File: config.mk
export PLATFORM = ihp-sg13g2
export DESIGN_NAME = mul4_fitness_scorer
export DESIGN_NICKNAME = d
export VERILOG_FILES = /design/src/rtl/mul4_pkg.sv /design/src/rtl/mul4_golden.sv /design/src/rtl/mul4_fitness_scorer.sv
export SDC_FILE = /design/constraint.sdc
export NUM_CORES = 1
export LEC_CHECK = 0
export ABC_AREA = 1
export BUFFER_PORTS_ARGS = -buffer_cell sg13g2_buf_4
export CAP_MARGIN = 5
export CORE_UTILIZATION = 53
export CTS_BUF_LIST = sg13g2_buf_2
export DETAILED_ROUTE_END_ITERATION = 16
export GPL_TIMING_DRIVEN = 0
export PLACE_DENSITY = 0.8
export SKIP_LAST_GASP = 1
export SLEW_MARGIN = 5
export SYNTH_ARGS = -nofsm -noshare
export SYNTH_HDL_FRONTEND = slang
export SYNTH_SLANG_ARGS = --single-unit
File: constraint.sdc
create_clock -name clk -period 3.2 [get_ports clk]
set_input_delay 0.64 -clock clk [delete_from_list [all_inputs] [get_ports clk]]
set_output_delay 0.64 -clock clk [all_outputs]
set_load 0.005 [all_outputs]
File: src/rtl/mul4_pkg.sv
// Shared constants and FSM state type for the 2x2 multiplier fitness scorer.
package mul4_pkg;

  localparam int unsigned LANES   = 16;
  localparam int unsigned SCORE_W = 16;
  localparam int unsigned CNT_W   = 10;
  // Width holding a popcount of 0..4*LANES
  localparam int unsigned PCNT_W  = $clog2(4 * LANES + 1);

  typedef enum logic [1:0] {
    ST_ACCUM = 2'd0,
    ST_DRAIN = 2'd1,
    ST_DONE  = 2'd2
  } state_e;

endpackage : mul4_pkg

File: src/rtl/mul4_golden.sv
// Bit-sliced golden 2x2 unsigned product; one lane per bit position.
module mul4_golden #(
  parameter int unsigned LANES = 16
) (
  input  logic [LANES-1:0] a1,
  input  logic [LANES-1:0] a0,
  input  logic [LANES-1:0] b1,
  input  logic [LANES-1:0] b0,
  output logic [LANES-1:0] p3_c,
  output logic [LANES-1:0] p2_c,
  output logic [LANES-1:0] p1_c,
  output logic [LANES-1:0] p0_c
);

  // Partial products of {a1,a0} * {b1,b0}, carries resolved bitwise per lane
  always_comb begin
    p0_c = a0 & b0;
    p1_c = (a1 & b0) ^ (a0 & b1);
    p2_c = (a1 & b1) ^ (a1 & b0 & a0 & b1);
    p3_c = a1 & b1 & a0 & b0;
  end

endmodule : mul4_golden

File: src/rtl/mul4_fitness_scorer.sv
// Scores candidate 2x2 multiplier outputs against the golden product over
// NUM_WORDS bit-sliced words: match/popcount pipeline, then a held result.
module mul4_fitness_scorer
  import mul4_pkg::*;
#(
  parameter int unsigned NUM_WORDS = 4,
  parameter int unsigned LANES     = mul4_pkg::LANES
) (
  input  logic             clk,
  input  logic             rst_n,
  input  logic             clr,
  input  logic             in_valid,
  output logic             in_ready,
  input  logic [LANES-1:0] a1,
  input  logic [LANES-1:0] a0,
  input  logic [LANES-1:0] b1,
  input  logic [LANES-1:0] b0,
  input  logic [LANES-1:0] y3,
  input  logic [LANES-1:0] y2,
  input  logic [LANES-1:0] y1,
  input  logic [LANES-1:0] y0,
  output logic [15:0]      score,
  output logic             perfect,
  output logic             score_valid,
  input  logic             score_ready
);

  localparam int unsigned MATCH_W = 4 * LANES;
  localparam int unsigned POP_W   = $clog2(MATCH_W + 1);
  localparam logic [SCORE_W-1:0] PERFECT_SCORE = SCORE_W'(4 * LANES * NUM_WORDS);
  localparam logic [CNT_W-1:0]   LAST_WORD     = CNT_W'(NUM_WORDS - 1);

  state_e               state_q, state_d;
  logic [CNT_W-1:0]     cnt_q, cnt_d;
  logic                 drain_q, drain_d;
  logic [MATCH_W-1:0]   match_q, match_d;
  logic                 s1_valid_q, s1_valid_d;
  logic [SCORE_W-1:0]   accum_q, accum_d;
  logic [SCORE_W-1:0]   score_q, score_d;
  logic                 perfect_q, perfect_d;
  logic                 score_valid_q, score_valid_d;
  logic                 in_ready_q, in_ready_d;

  logic [LANES-1:0]     p3_c, p2_c, p1_c, p0_c;
  logic [MATCH_W-1:0]   match_c;
  logic [POP_W-1:0]     pcnt_c;
  logic                 accept_c;
  logic                 handshake_c;

  mul4_golden #(
    .LANES (LANES)
  ) u_golden (
    .a1   (a1),
    .a0   (a0),
    .b1   (b1),
    .b0   (b0),
    .p3_c (p3_c),
    .p2_c (p2_c),
    .p1_c (p1_c),
    .p0_c (p0_c)
  );

  // Per-bit correctness of the candidate against the golden product
  always_comb begin
    match_c = {~(y3 ^ p3_c), ~(y2 ^ p2_c), ~(y1 ^ p1_c), ~(y0 ^ p0_c)};
  end

  // Popcount of the registered match vector (stage 2 operand)
  always_comb begin
    pcnt_c = '0;
    for (int i = 0; i < int'(MATCH_W); i++) begin
      pcnt_c = pcnt_c + POP_W'(match_q[i]);
    end
  end

  // Next-state, pipeline and output logic; clr overrides everything
  always_comb begin
    state_d       = state_q;
    cnt_d         = cnt_q;
    drain_d       = drain_q;
    match_d       = match_q;
    s1_valid_d    = 1'b0;
    accum_d       = accum_q;
    score_d       = score_q;
    perfect_d     = perfect_q;
    score_valid_d = score_valid_q;

    accept_c    = in_valid && (state_q == ST_ACCUM);
    handshake_c = score_valid_q && score_ready;

    if (s1_valid_q) begin
      accum_d = accum_q + SCORE_W'(pcnt_c);
    end

    unique case (state_q)
      ST_ACCUM: begin
        if (accept_c) begin
          s1_valid_d = 1'b1;
          match_d    = match_c;
          if (cnt_q == LAST_WORD) begin
            cnt_d   = '0;
            drain_d = 1'b0;
            state_d = ST_DRAIN;
          end else begin
            cnt_d = cnt_q + CNT_W'(1);
          end
        end
      end
      ST_DRAIN: begin
        // Two cycles: lets the final word's popcount land in the accumulator
        if (drain_q) begin
          drain_d = 1'b0;
          state_d = ST_DONE;
        end else begin
          drain_d = 1'b1;
        end
      end
      ST_DONE: begin
        if (!score_valid_q) begin
          score_valid_d = 1'b1;
          score_d       = accum_q;
          perfect_d     = (accum_q == PERFECT_SCORE);
        end else if (handshake_c) begin
          score_valid_d = 1'b0;
          score_d       = '0;
          perfect_d     = 1'b0;
          accum_d       = '0;
          state_d       = ST_ACCUM;
        end
      end
      default: begin
        state_d = ST_ACCUM;
      end
    endcase

    if (clr) begin
      state_d       = ST_ACCUM;
      cnt_d         = '0;
      drain_d       = 1'b0;
      s1_valid_d    = 1'b0;
      accum_d       = '0;
      score_d       = '0;
      perfect_d     = 1'b0;
      score_valid_d = 1'b0;
    end

    in_ready_d = (state_d == ST_ACCUM);
  end

  // State and pipeline registers
  always_ff @(posedge clk or negedge rst_n) begin
    if (!rst_n) begin
      state_q       <= ST_ACCUM;
      cnt_q         <= '0;
      drain_q       <= 1'b0;
      match_q       <= '0;
      s1_valid_q    <= 1'b0;
      accum_q       <= '0;
      score_q       <= '0;
      perfect_q     <= 1'b0;
      score_valid_q <= 1'b0;
      in_ready_q    <= 1'b1;
    end else begin
      state_q       <= state_d;
      cnt_q         <= cnt_d;
      drain_q       <= drain_d;
      match_q       <= match_d;
      s1_valid_q    <= s1_valid_d;
      accum_q       <= accum_d;
      score_q       <= score_d;
      perfect_q     <= perfect_d;
      score_valid_q <= score_valid_d;
      in_ready_q    <= in_ready_d;
    end
  end

  assign in_ready    = in_ready_q;
  assign score       = score_q;
  assign perfect     = perfect_q;
  assign score_valid = score_valid_q;

endmodule : mul4_fitness_scorer

# Word level (Yosys, flattened, before mapping)
# Cells that the tools add are included.
[totals]
ramBits = 0
out_inout_bits = 19
mem_bits_ro = 0
n_memories = 0
reg_bits = 113
latch_bits = 0
inputBits = 133
[classes]
n_bitwise = 18
n_addsub = 65
reduce_logical = 12
div = 0
n_eq_ne = 7
n_mul = 0
order_cmp = 0
mux = 36
shift = 0
[ops]
columns = ["operator", "n"]
rows = [
  ["$add A7 B1 Y7", 57],
  ["$mux W16", 9],
  ["$and A16 B16 Y16", 8],
  ["$xor A16 B16 Y16", 6],
  ["$not A16 Y16", 4],
  ["$mux W10", 4],
  ["$add A16 B7 Y16", 1],
  ["$eq A16 B9 Y1 const B", 1],
  ["$mux W1", 15],
  ["$mux W2", 6],
  ["$add A10 B1 Y10 const B", 1],
  ["$eq A10 B2 Y1 const B", 1],
  ["$add A6 B1 Y7", 1],
  ["$add A5 B1 Y6", 1],
  ["$ne A3 B2 Y1 const B", 2],
  ["$pmux W2 S3", 1],
  ["$reduce_and A2 Y1", 3],
  ["$reduce_bool A2 Y1", 3],
  ["$add A4 B1 Y5", 1],
  ["$add A3 B1 Y4", 1],
  ["$logic_not A2 Y1", 2],
  ["$add A2 B1 Y3", 1],
  ["$ne A3 B3 Y1 const B", 1],
  ["$reduce_and A3 Y1", 1],
  ["other kinds (6)", 7],
]

# Longest topological paths before layout
# Gate-level depths: netlist of run 1.
[depth]
word_depth = 69
ltp_mapped = 46
ltp_nobuf = 46

# Hierarchy
# A second synthesis of run 1 with hierarchy kept.
[unflattened]
cells_unflattened = 1144
hier_area_um2 = 14888.9
[by_module_without_submodules]
columns = ["mod", "area_each_um2", "seq_area_each_um2", "cells_each", "n_inst"]
rows = [
  ["mul4_fitness_scorer", 13756.7, 5535.7, 1016, 1],
  ["mul4_golden", 1132.2, 0.0, 128, 1],
]

# Worst setup path before layout of run 1
# Ideal clock, no wire load.
[synth_path]
kind = "flip-flop to flip-flop"
startpoint = "register match_q[1]"
endpoint = "register accum_q[15]"
setup_time_ns = 0.119
stages_incl_launch_ff = 33
period_less_slack_ns = 3.350
path_slack_ns = -0.150
path_buffers = 0
arrival_ns = 3.231
path_cell_list = "dfrbpq_1 inv_2 nand2_2 nand3_1 nand2_1 xor2_1 xnor2_1 xnor2_1 xnor2_1 xor2_1 xnor2_1 nor2_1 nor2_2 xnor2_1 xor2_1 xor2_1 xnor2_1 xnor2_1 xnor2_1 xor2_1 nand2_2 nand2_2 nand2_2 nand3_1 nand3_1 nand2_2 nand2_2 nand2_2 nand3_1 nor3_2 nand2_2 nand2b_2 nor2b_2"
[synth_between]
elab_chain_cells = 69
[synth_rtl]
columns = ["item", "line_no", "text"]
rows = [
  ["from (decl)", "mul4_fitness_scorer.sv:36", "logic [MATCH_W-1:0] match_q, match_d;"],
  ["from (signal assigned)", "mul4_fitness_scorer.sv:167", "match_q <= match_d;"],
  ["$add A1 B1 Y2 *", "mul4_fitness_scorer.sv:72", "pcnt_c = pcnt_c + POP_W'(match_q[i]);"],
  ["$add A2 B1 Y3 *", "mul4_fitness_scorer.sv:72", ""],
  ["$add A3 B1 Y4 *", "mul4_fitness_scorer.sv:72", ""],
  ["$add A4 B1 Y5 *", "mul4_fitness_scorer.sv:72", ""],
  ["$add A5 B1 Y6 *", "mul4_fitness_scorer.sv:72", ""],
  ["$add A6 B1 Y7 *", "mul4_fitness_scorer.sv:72", ""],
  ["$add A7 B1 Y7 * (57 in series)", "mul4_fitness_scorer.sv:72", ""],
  ["$add A16 B7 Y16 *", "mul4_fitness_scorer.sv:92", "accum_d = accum_q + SCORE_W'(pcnt_c);"],
  ["$mux W16 *", "mul4_fitness_scorer.sv:91", "if (s1_valid_q) begin"],
  ["$mux W16", "mul4_fitness_scorer.sv:123", "end else if (handshake_c) begin"],
  ["$mux W16", "mul4_fitness_scorer.sv:119", "if (!score_valid_q) begin"],
  ["$mux W16 *", "mul4_fitness_scorer.sv:95", "unique case (state_q)"],
  ["$mux W16 *", "mul4_fitness_scorer.sv:136", "if (clr) begin"],
  ["via accum_d[15]", "mul4_fitness_scorer.sv:38", "logic [SCORE_W-1:0] accum_q, accum_d;"],
  ["to (signal assigned)", "mul4_fitness_scorer.sv:169", "accum_q <= accum_d;"],
  ["to (decl)", "mul4_fitness_scorer.sv:38", ""],
]
# The timed path passes the listed nets; every way through them passes the cells marked *.
# A chain may end at the register's enable or synchronous reset.

# Worst setup path in the final report of run 1
[layout_path]
startpoint = "register match_q[29]"
endpoint = "register accum_q[13]"
[layout_between]
elab_chain_cells = 41
[layout_rtl]
columns = ["item", "line_no"]
rows = [
  ["$add A7 B1 Y7 * (35 in series)", "mul4_fitness_scorer.sv:72"],
  ["$add A16 B7 Y16 *", "mul4_fitness_scorer.sv:92"],
  ["$mux W16 *", "mul4_fitness_scorer.sv:91"],
  ["$mux W16", "mul4_fitness_scorer.sv:123"],
  ["$mux W16", "mul4_fitness_scorer.sv:119"],
  ["$mux W16 *", "mul4_fitness_scorer.sv:95"],
  ["$mux W16 *", "mul4_fitness_scorer.sv:136"],
  ["via accum_d[13]", "mul4_fitness_scorer.sv:38"],
]
# Marks and branches as above.

==> reports/results.ini, run 1 <==
[die]
fp.coreArea_um2 = 26900
die-area_um2 = 40400
die_w_um = 201
start_util_pct = 54.3
die_y_um = 201
io_pins = 152
nWellTaps = 0
row_count = 43

[global_routing]
antenna_found_initial = 0
grt_pass1_wl_mm = 51.4
grt_util_all_layers_pct = 11.2
grt_overflow = 0
grt_max_degree = 17
first_global_vias = 8001

[place]
portBuffers = 150
dp_hpwl_mm = 26.9
pre_cts_slack_ps = -576
gp_congestion = 0.628

[route]
firstDrtPassIters = 5
vias_per_cell = 5.51
wire_per_inst_um = 23.4
routed_wl_mm = 33.3
ant_nets = 0
route.detailed.drc = 0
vias = 7850
dr.first_iter.drc_count = 428

[setup_path]
cp-end-kind = flop
crit_slowest_cell = xor2_1
cpPeakStageDelay_ps = 210
cp_common_cell = xnor2_1
cp.required_ps = 3500
start_kind = flop
path_class = flop to flop
arrival_ps = 4100
cp_max_fo = 3

[synth]
syn_avg_cell_area_um2 = 13.2
synth-seq-cells = 113
yosysSeqAreaShare_pct = 37.9
syn_nets = 1240
yosysWarnings = 1
netlist_area_um2 = 14600
yosysTopAreaCell = dfrbpq_1
synth_top_area_share_pct = 37.9
synth_cells = 1107
ys_types = 29
synthTopCellsByArea = dfrbpq_1 (38%), xnor2_1 (13%), nand2_1 (9.0%)

[layout]
area_delta_synth_final_pct = 24.5
final_common_cell = nand2_1
insertedDiodeCount = 0
final_nets = 1545
final_cell_mix = nand2_1 (174), buf_4 (154), inv_1 (136)
layout-drive-gt1-share_pct = 19.5

[worst_hold_path]
hold_class = flop to flop

[sta]
rsz0062_at_grt = yes
fin_crit_ps = 3800
fmax_mhz = 263
hold_viol = 0
drv_fanout = 1
fin_ws_ps = -596
slew_violations = 0
fin_crit_sh_pct = 119
skew_ps = 25.0
setup-violations-final = 13
relSlewSlack_pct = 84.7
tightest_slew_ps = 383

[cts]
ctsHoldBuffers = 0
path_clk_slew_ps = 50
numCtsBuffers = 49
htree_levels = 5
clock_sinks = 113
cts_tree = built
cts_root_buffer = buf_2
clk_path_buf_depth = 3
worstSkewPairLatency_ps = 450

[run_status]
status = finished, violations left
violations = max-fanout violations, negative setup slack

[flow_run]
cap_violations = 0

area by class of cell:
cell class / count / area, um^2
Buffer: 23 / 167
Clock buffer: 49 / 445
Clock inverter: 15 / 81.6
Fill cell: 1411 / 8720
Inverter: 129 / 717
Multi-Input combinational cell: 842 / 8270
Sequential cell: 113 / 5540
Timing Repair Buffer: 254 / 2970
kinds of logic (layout without fill, tap and decap cells):
| kind of cell | count (synthesis) | in the layout | share of synthesized area [%] |
|---|---|---|---|
| and+or+nand+nor | 501 | 501 | 27.9 |
| xor gates and xnor gates | 176 | 176 | 17.5 |
| AOI/OAI and AO/OA | 165 | 165 | 10.8 |
| buffers and inverters | 152 | 470 | 6.03 |
| DFF | 113 | 113 | 37.9 |
Yosys cell counts:
| master | instances |
|---|---|
| o21ai_1 | 40 |
| nand4_1 | 3 |
| or2_2 | 1 |
| dfrbpq_1 | 113 |
| nand2_2 | 23 |
| xnor2_1 | 130 |
| nor3_2 | 1 |
| a22oi_1 | 1 |
| xor2_1 | 46 |
| buf_1 | 23 |
| nor2_2 | 3 |
| a21oi_2 | 9 |
| inv_2 | 7 |
| a221oi_1 | 4 |
| nor2b_1 | 24 |
| nand3b_1 | 1 |
| nand2_1 | 182 |
| nand3_1 | 86 |
| and2_1 | 7 |
| or2_1 | 4 |
| a21o_1 | 1 |
| nor3_1 | 12 |
| nor4_1 | 5 |
| inv_1 | 122 |
| nand2b_2 | 2 |
| nor2_1 | 128 |
| nor2b_2 | 1 |
| a21oi_1 | 110 |
| nand2b_1 | 18 |
repair_timing:
| item | CTS | global route |
|---|---|---|
| setup endpoints to repair | 12 | 15 |
| setup buffers | 53 | 15 |
| pin swaps | 27 | 22 |
| hold endpoints to repair | 0 | 0 |
| resized for setup | 9 | 13 |
| cloned | 0 | 0 |
final timing paths:
kind	startpoint	endpoint	slack, ps	cells past startpoint
setup reg to reg	match_q[29]	accum_q[13]	-600	37
setup / recovery	match_q[29]	accum_q[13]	-600	37
max in group asynchronous	rst_n	accum_q[12]	1660	6
hold reg to reg	score[4]	score[4]	310	2
hold / removal	score[4]	score[4]	310	2
min in group asynchronous	rst_n	match_q[8]	610	2
through the flow:
| stage | util, % | hold WS (ps) | setup TNS [ps] | area, um^2 | instances |
|---|---|---|---|---|---|
| after floorplan | - | 274 | -317 | 14600 | 1107 |
| after global placement | 62.4 | 282 | -2590 | 16800 | 1257 |
| after detailed placement | 63.5 | 293 | -3700 | 17100 | 1298 |
| after CTS | 67.1 | 308 | -3270 | 18100 | 1414 |
| after global routing | 67.6 | 322 | -9980 | 18200 | 1425 |
| final | 67.6 | 305 | -5430 | 18200 | 1425 |
flip-flops by register name, indices dropped and copies added (netlist names):
signal       cells
match_q         64
accum_q         16
score           16
cnt_q           10
state_q          2
drain_q          1
in_ready         1
perfect          1
s1_valid_q       1
score_valid      1
layer usage:
metal / track usage [%] / vias to the layer above / wire length [um]
Metal2: 26.7 / 3453 / 17000
Metal3: 18.7 / 174 / 15200
Metal4: 0.177 / 2 / 1120
Metal1: - / 4221 / -
Metal5: 0 / - / 28
worst max-delay path, delay by kind of cell (launching register included):
kind | cells | cell delay (ps)
buffers and inverters | 10 | 810
AND/OR/NAND/NOR | 15 | 940
XOR/XNOR | 11 | 1580
flip-flops | 1 | 200
AO/OA/AOI/OAI | 1 | 130
Power of run 1 is left out: the tool's default activity adds up to more than one toggle a clock period on the data nets, which glitch-free logic cannot reach.
==> run 2, diff against run 1 <==
- RECOVER_POWER: unset -> 25
==> reports/results.ini, run 2 (synthesized netlist as in run 1, its figures left out) <==
[die]
die_w_um = 201  ; unchanged
nWellTaps = 0  ; unchanged
start_util_pct = 54.3  ; unchanged
die-area_um2 = 40400  ; unchanged
fp.coreArea_um2 = 26900  ; unchanged
die_y_um = 201  ; unchanged
io_pins = 152  ; unchanged
row_count = 43  ; unchanged

[layout]
final_nets = 1545  ; unchanged
largest-register = match_q  ; unchanged
area_delta_synth_final_pct = 24.5  ; unchanged
layout-drive-gt1-share_pct = 19.4  ; was 19.5%
final_cell_mix = nand2_1 (174), buf_4 (153), inv_1 (136)  ; was nand2_1 (174), buf_4 (154), inv_1 (136)
fillers = 1411  ; unchanged
insertedDiodeCount = 0  ; unchanged
largest_register_ffs = 64  ; unchanged
final_common_cell = nand2_1  ; unchanged

[worst_hold_path]
hold_class = flop to flop  ; unchanged
min_path_cells = 2  ; unchanged
hold_end = score[4]  ; unchanged
hp-start = score[4]  ; unchanged

[setup_path]
cp-end-kind = flop  ; unchanged
path_class = flop to flop  ; unchanged
cp_max_fo = 3  ; unchanged
cp.required_ps = 3500  ; about the same
rrSetupSlack_ps = -590  ; was -600 ps
crit_family = XOR/XNOR gates  ; unchanged
cpPeakStageDelay_ps = 210  ; about the same
crit_buf_inv = 10  ; unchanged
rr_worst_depth = 37  ; unchanged
start_kind = flop  ; unchanged
r2r_start = match_q[29]  ; unchanged
arrival_ps = 4090  ; was 4100 ps
cp_common_cell = xnor2_1  ; unchanged
crit_slowest_cell = xor2_1  ; unchanged
worst_r2r_endpoint = accum_q[12]  ; was accum_q[13]

[cts]
path_clk_slew_ps = 50  ; about the same
htree_levels = 5  ; unchanged
cts_tree = built  ; unchanged
numCtsBuffers = 49  ; unchanged
ctsHoldBuffers = 0  ; unchanged
clock_sinks = 113  ; unchanged
clk_path_buf_depth = 3  ; unchanged
worstSkewPairLatency_ps = 440  ; was 450 ps
cts_root_buffer = buf_2  ; unchanged

[global_routing]
grt_overflow = 0  ; unchanged
grt_max_degree = 17  ; unchanged
grt_util_all_layers_pct = 11.2  ; unchanged
antenna_found_initial = 0  ; unchanged
grt_pass1_wl_mm = 51.4  ; unchanged
first_global_vias = 8001  ; unchanged

[sta]
drv_fanout = 1  ; unchanged
setup_tns_ps = -5370  ; was -5430 ps
fin_crit_sh_pct = 118  ; was 119%
skew_ps = 27.4  ; was 25.0 ps
rsz0062_at_grt = yes  ; unchanged
hold_viol = 0  ; unchanged
setup-violations-final = 13  ; unchanged
relSlewSlack_pct = 84.5  ; was 84.7%
fmax_mhz = 264  ; was 263 MHz
slew_violations = 0  ; unchanged
fin_crit_ps = 3790  ; was 3800 ps
tightest_slew_ps = 390  ; was 383 ps
fin_ws_ps = -590  ; was -596 ps

[place]
portBuffers = 150  ; unchanged
gp_congestion = 0.628  ; unchanged
dp_hpwl_mm = 26.9  ; unchanged
pre_cts_slack_ps = -576  ; unchanged

[flow_run]
cap_violations = 0  ; unchanged

[route]
firstDrtPassIters = 5  ; unchanged
vias_per_cell = 5.51  ; about the same
wire_per_inst_um = 23.4  ; about the same
dr.first_iter.drc_count = 459  ; was 428
route.detailed.drc = 0  ; unchanged
routed_wl_mm = 33.3  ; about the same
vias = 7851  ; was 7850
ant_nets = 0  ; unchanged

[run_status]
violations = max-fanout violations, negative setup slack  ; unchanged
status = finished, violations left  ; unchanged

run 2: repair_timing:
item                       CTS  global route
setup endpoints to repair   12            15
pin swaps                   27            22
setup buffers               53            15
resized for setup            9            13
run 2: worst max-delay path by stage:
stage | startpoint | endpoint | slack, ps | cells past startpoint
floorplan | match_q[1] | accum_q[15] | -140 | 32
global placement | match_q[29] | accum_q[15] | -460 | 39
detailed placement | match_q[29] | accum_q[15] | -580 | 38
CTS | match_q[31] | accum_q[14] | -420 | 32
global route | match_q[29] | accum_q[15] | -960 | 36
finish | match_q[29] | accum_q[12] | -590 | 37
run 2: area by class of cell:
class	count	area (um^2)	share of cell area (%)
inverters	129	717	3.94
plain buffers	23	167	0.918
flip-flops and latches	113	5540	30.5
repair buffers	254	2970	16.3
multi-input cells	842	8270	45.4
clock buffers	49	445	2.44
clock inverters	15	81.6	0.449
run 2: routing by layer:
layer / GRT usage, % / share of wire [%] / routed length, um / vias up
Metal5: 0 / 0.087 / 29 / -
Metal4: 0.177 / 3.3 / 1100 / 2
Metal3: 18.7 / 45 / 15200 / 190
Metal2: 26.7 / 51 / 17000 / 3439
Metal1: - / - / - / 4220
run 2: through the flow:
stage	util, %	cell area [um^2]	instances	hold WS [ps]
floorplan	-	14600	1107	274
global placement	62.4	16800	1257	282
detailed placement	63.5	17100	1298	293
CTS	67.1	18100	1414	308
global route	67.6	18200	1425	322
finish	67.6	18200	1425	305
run 2: worst reg2reg max path: cells and delay by family, from the launching register on:
family          cells  stage delay, ps
xor+xnor           11            1580
simple gates       15             940
buf+inv            10             810
flops               1             200
compound gates      1             130
Power of run 2 is left out for the same reason.
==> run 3, diff against run 2 <==
- CORE_MARGIN: unset -> 20
==> reports/results.ini, run 3 (synthesized netlist as in run 1, its figures left out) <==
[layout]
area_delta_synth_final_pct = 26.6  ; was 24.5%
final_common_cell = nand2_1  ; unchanged
instances_no_fill = 1460  ; was 1425
largest-register = match_q  ; unchanged
final_cell_mix = nand2_1 (159), buf_1 (154), buf_4 (152)  ; was nand2_1 (174), buf_4 (153), inv_1 (136)
layout-drive-gt1-share_pct = 20.2  ; was 19.4%
final_cell_area_um2 = 18500  ; was 18200 um^2
fillers = 1368  ; was 1411
insertedDiodeCount = 0  ; unchanged
largest_register_ffs = 64  ; unchanged
final_nets = 1580  ; was 1545

[cts]
cts_tree = built  ; unchanged
worstSkewPairLatency_ps = 420  ; was 440 ps
clk_path_buf_depth = 3  ; unchanged
cts_root_buffer = buf_2  ; unchanged
clock_sinks = 113  ; unchanged
ctsHoldBuffers = 0  ; unchanged
numCtsBuffers = 49  ; unchanged
htree_levels = 5  ; unchanged
path_clk_slew_ps = 50  ; about the same

[sta]
slew_violations = 0  ; unchanged
setup-violations-final = 14  ; was 13
relSlewSlack_pct = 81.5  ; was 84.5%
fmax_mhz = 263  ; was 264 MHz
whs_ps = 306  ; was 305 ps
drv_fanout = 1  ; unchanged
rsz0062_at_grt = yes  ; unchanged
fin_ws_ps = -600  ; was -590 ps
skew_ps = 23.0  ; was 27.4 ps
hold_viol = 0  ; unchanged
fin_crit_ps = 3800  ; was 3790 ps
tightest_slew_ps = 464  ; was 390 ps
fin_crit_sh_pct = 119  ; was 118%

[setup_path]
rr_worst_depth = 42  ; was 37
arrival_ps = 4090  ; about the same
worst_r2r_endpoint = accum_q[15]  ; was accum_q[12]
cp.required_ps = 3490  ; was 3500 ps
path_class = flop to flop  ; unchanged
start_kind = flop  ; unchanged
cp-end-kind = flop  ; unchanged
cp_common_cell = nand3_1  ; was xnor2_1
crit_slowest_cell = dfrbpq_2  ; was xor2_1
rrSetupSlack_ps = -600  ; was -590 ps
r2r_start = match_q[0]  ; was match_q[29]
cp_max_fo = 4  ; was 3
cpPeakStageDelay_ps = 210  ; about the same

[route]
route.detailed.drc = 0  ; unchanged
vias_per_cell = 5.53  ; was 5.51
wl_metal2_mm = 17.8  ; was 17.0 mm
wire_per_inst_um = 23.9  ; was 23.4 um
wl_metal4_mm = 1.36  ; was 1.10 mm
dr_wl_metal3_mm = 15.7  ; was 15.2 mm
vias = 8072  ; was 7851
dr.first_iter.drc_count = 361  ; was 459
firstDrtPassIters = 5  ; unchanged
ant_nets = 0  ; unchanged
routed_wl_mm = 34.9  ; was 33.3 mm

[place]
pre_cts_slack_ps = -621  ; was -576 ps
gp_congestion = 0.617  ; was 0.628
placed_cells = 1298  ; unchanged
place_area_um2 = 17100  ; unchanged
portBuffers = 150  ; unchanged
dp_hpwl_mm = 27.6  ; was 26.9 mm

[die]
die_w_um = 206  ; was 201 um
die-area_um2 = 42500  ; was 40400 um^2
fp.coreArea_um2 = 26900  ; unchanged
row_count = 43  ; unchanged
nWellTaps = 0  ; unchanged
start_util_pct = 54.3  ; unchanged
die_y_um = 206  ; was 201 um
io_pins = 152  ; unchanged

[worst_hold_path]
hold_class = flop to flop  ; unchanged
min_path_cells = 2  ; unchanged
hp-start = score[7]  ; was score[4]
hold_end = score[7]  ; was score[4]

[global_routing]
grt_max_degree = 17  ; unchanged
grt_pass1_wl_mm = 52.6  ; was 51.4 mm
grt_util_all_layers_pct = 10.8  ; was 11.2%
first_global_vias = 8020  ; was 8001
antenna_found_initial = 0  ; unchanged
grt_overflow = 0  ; unchanged

[run_status]
status = finished, violations left  ; unchanged
violations = max-fanout violations, negative setup slack  ; unchanged

[flow_run]
cap_violations = 0  ; unchanged

==> run 3: changes by cell type in the layout (fill, tap and decap cells not counted), sizes merged <==
cell / delta
buf: +36
dlygate4sd2: -1
==> run 3: timing repair <==
item                                    4_1_cts  5_1_grt
resized for setup                            13       29
setup buffers                                55       49
pin swaps                                    34       51
endpoints found under the setup margin       12       15
==> run 3: critical path: cells and delay by family (launching register included) <==
kind                   cells  cell delay, ps
and+or+nand+nor           34            2720
AOI/OAI and AO/OA          2             190
DFF                        1             210
buffers and inverters      6             570
==> run 3: worst max path at each step <==
stage                     start          end  slack [ps]  cells after the start
finish               match_q[0]  accum_q[15]        -600                     42
global route         match_q[1]  accum_q[15]        -960                     40
CTS                 match_q[31]  accum_q[15]        -440                     32
detailed placement  match_q[29]  accum_q[15]        -620                     37
global placement    match_q[29]  accum_q[15]        -470                     39
floorplan            match_q[1]  accum_q[15]        -140                     32
==> run 3: cell type report <==
type                       count  area [um^2]  area share (%)
inverter                     129          719            3.88
multi-input combinational    842         8330            45.0
clock buffer                  49          445            2.40
buffer                        23          167           0.902
timing repair buffer         289         3210            17.4
sequential                   113         5550            30.0
clock inverter                15         81.6           0.441
==> run 3: metal layers <==
layer,up-vias,track usage [%],part of all wire (%)
Metal1,4289,-,-
Metal2,3549,26.1,51
Metal3,230,17.9,45
Metal4,4,0.285,3.9
Metal5,-,0,0.15
==> run 3: metrics by stage <==
stage	utilization (%)	TNS [ps]
5_1_grt	68.7	-10960
2_1_floorplan	-	-317
3_3_place_gp	62.4	-2710
4_1_cts	67.2	-3550
3_5_place_dp	63.5	-4380
6_report	68.7	-6190
Power of run 3 is left out for the same reason.
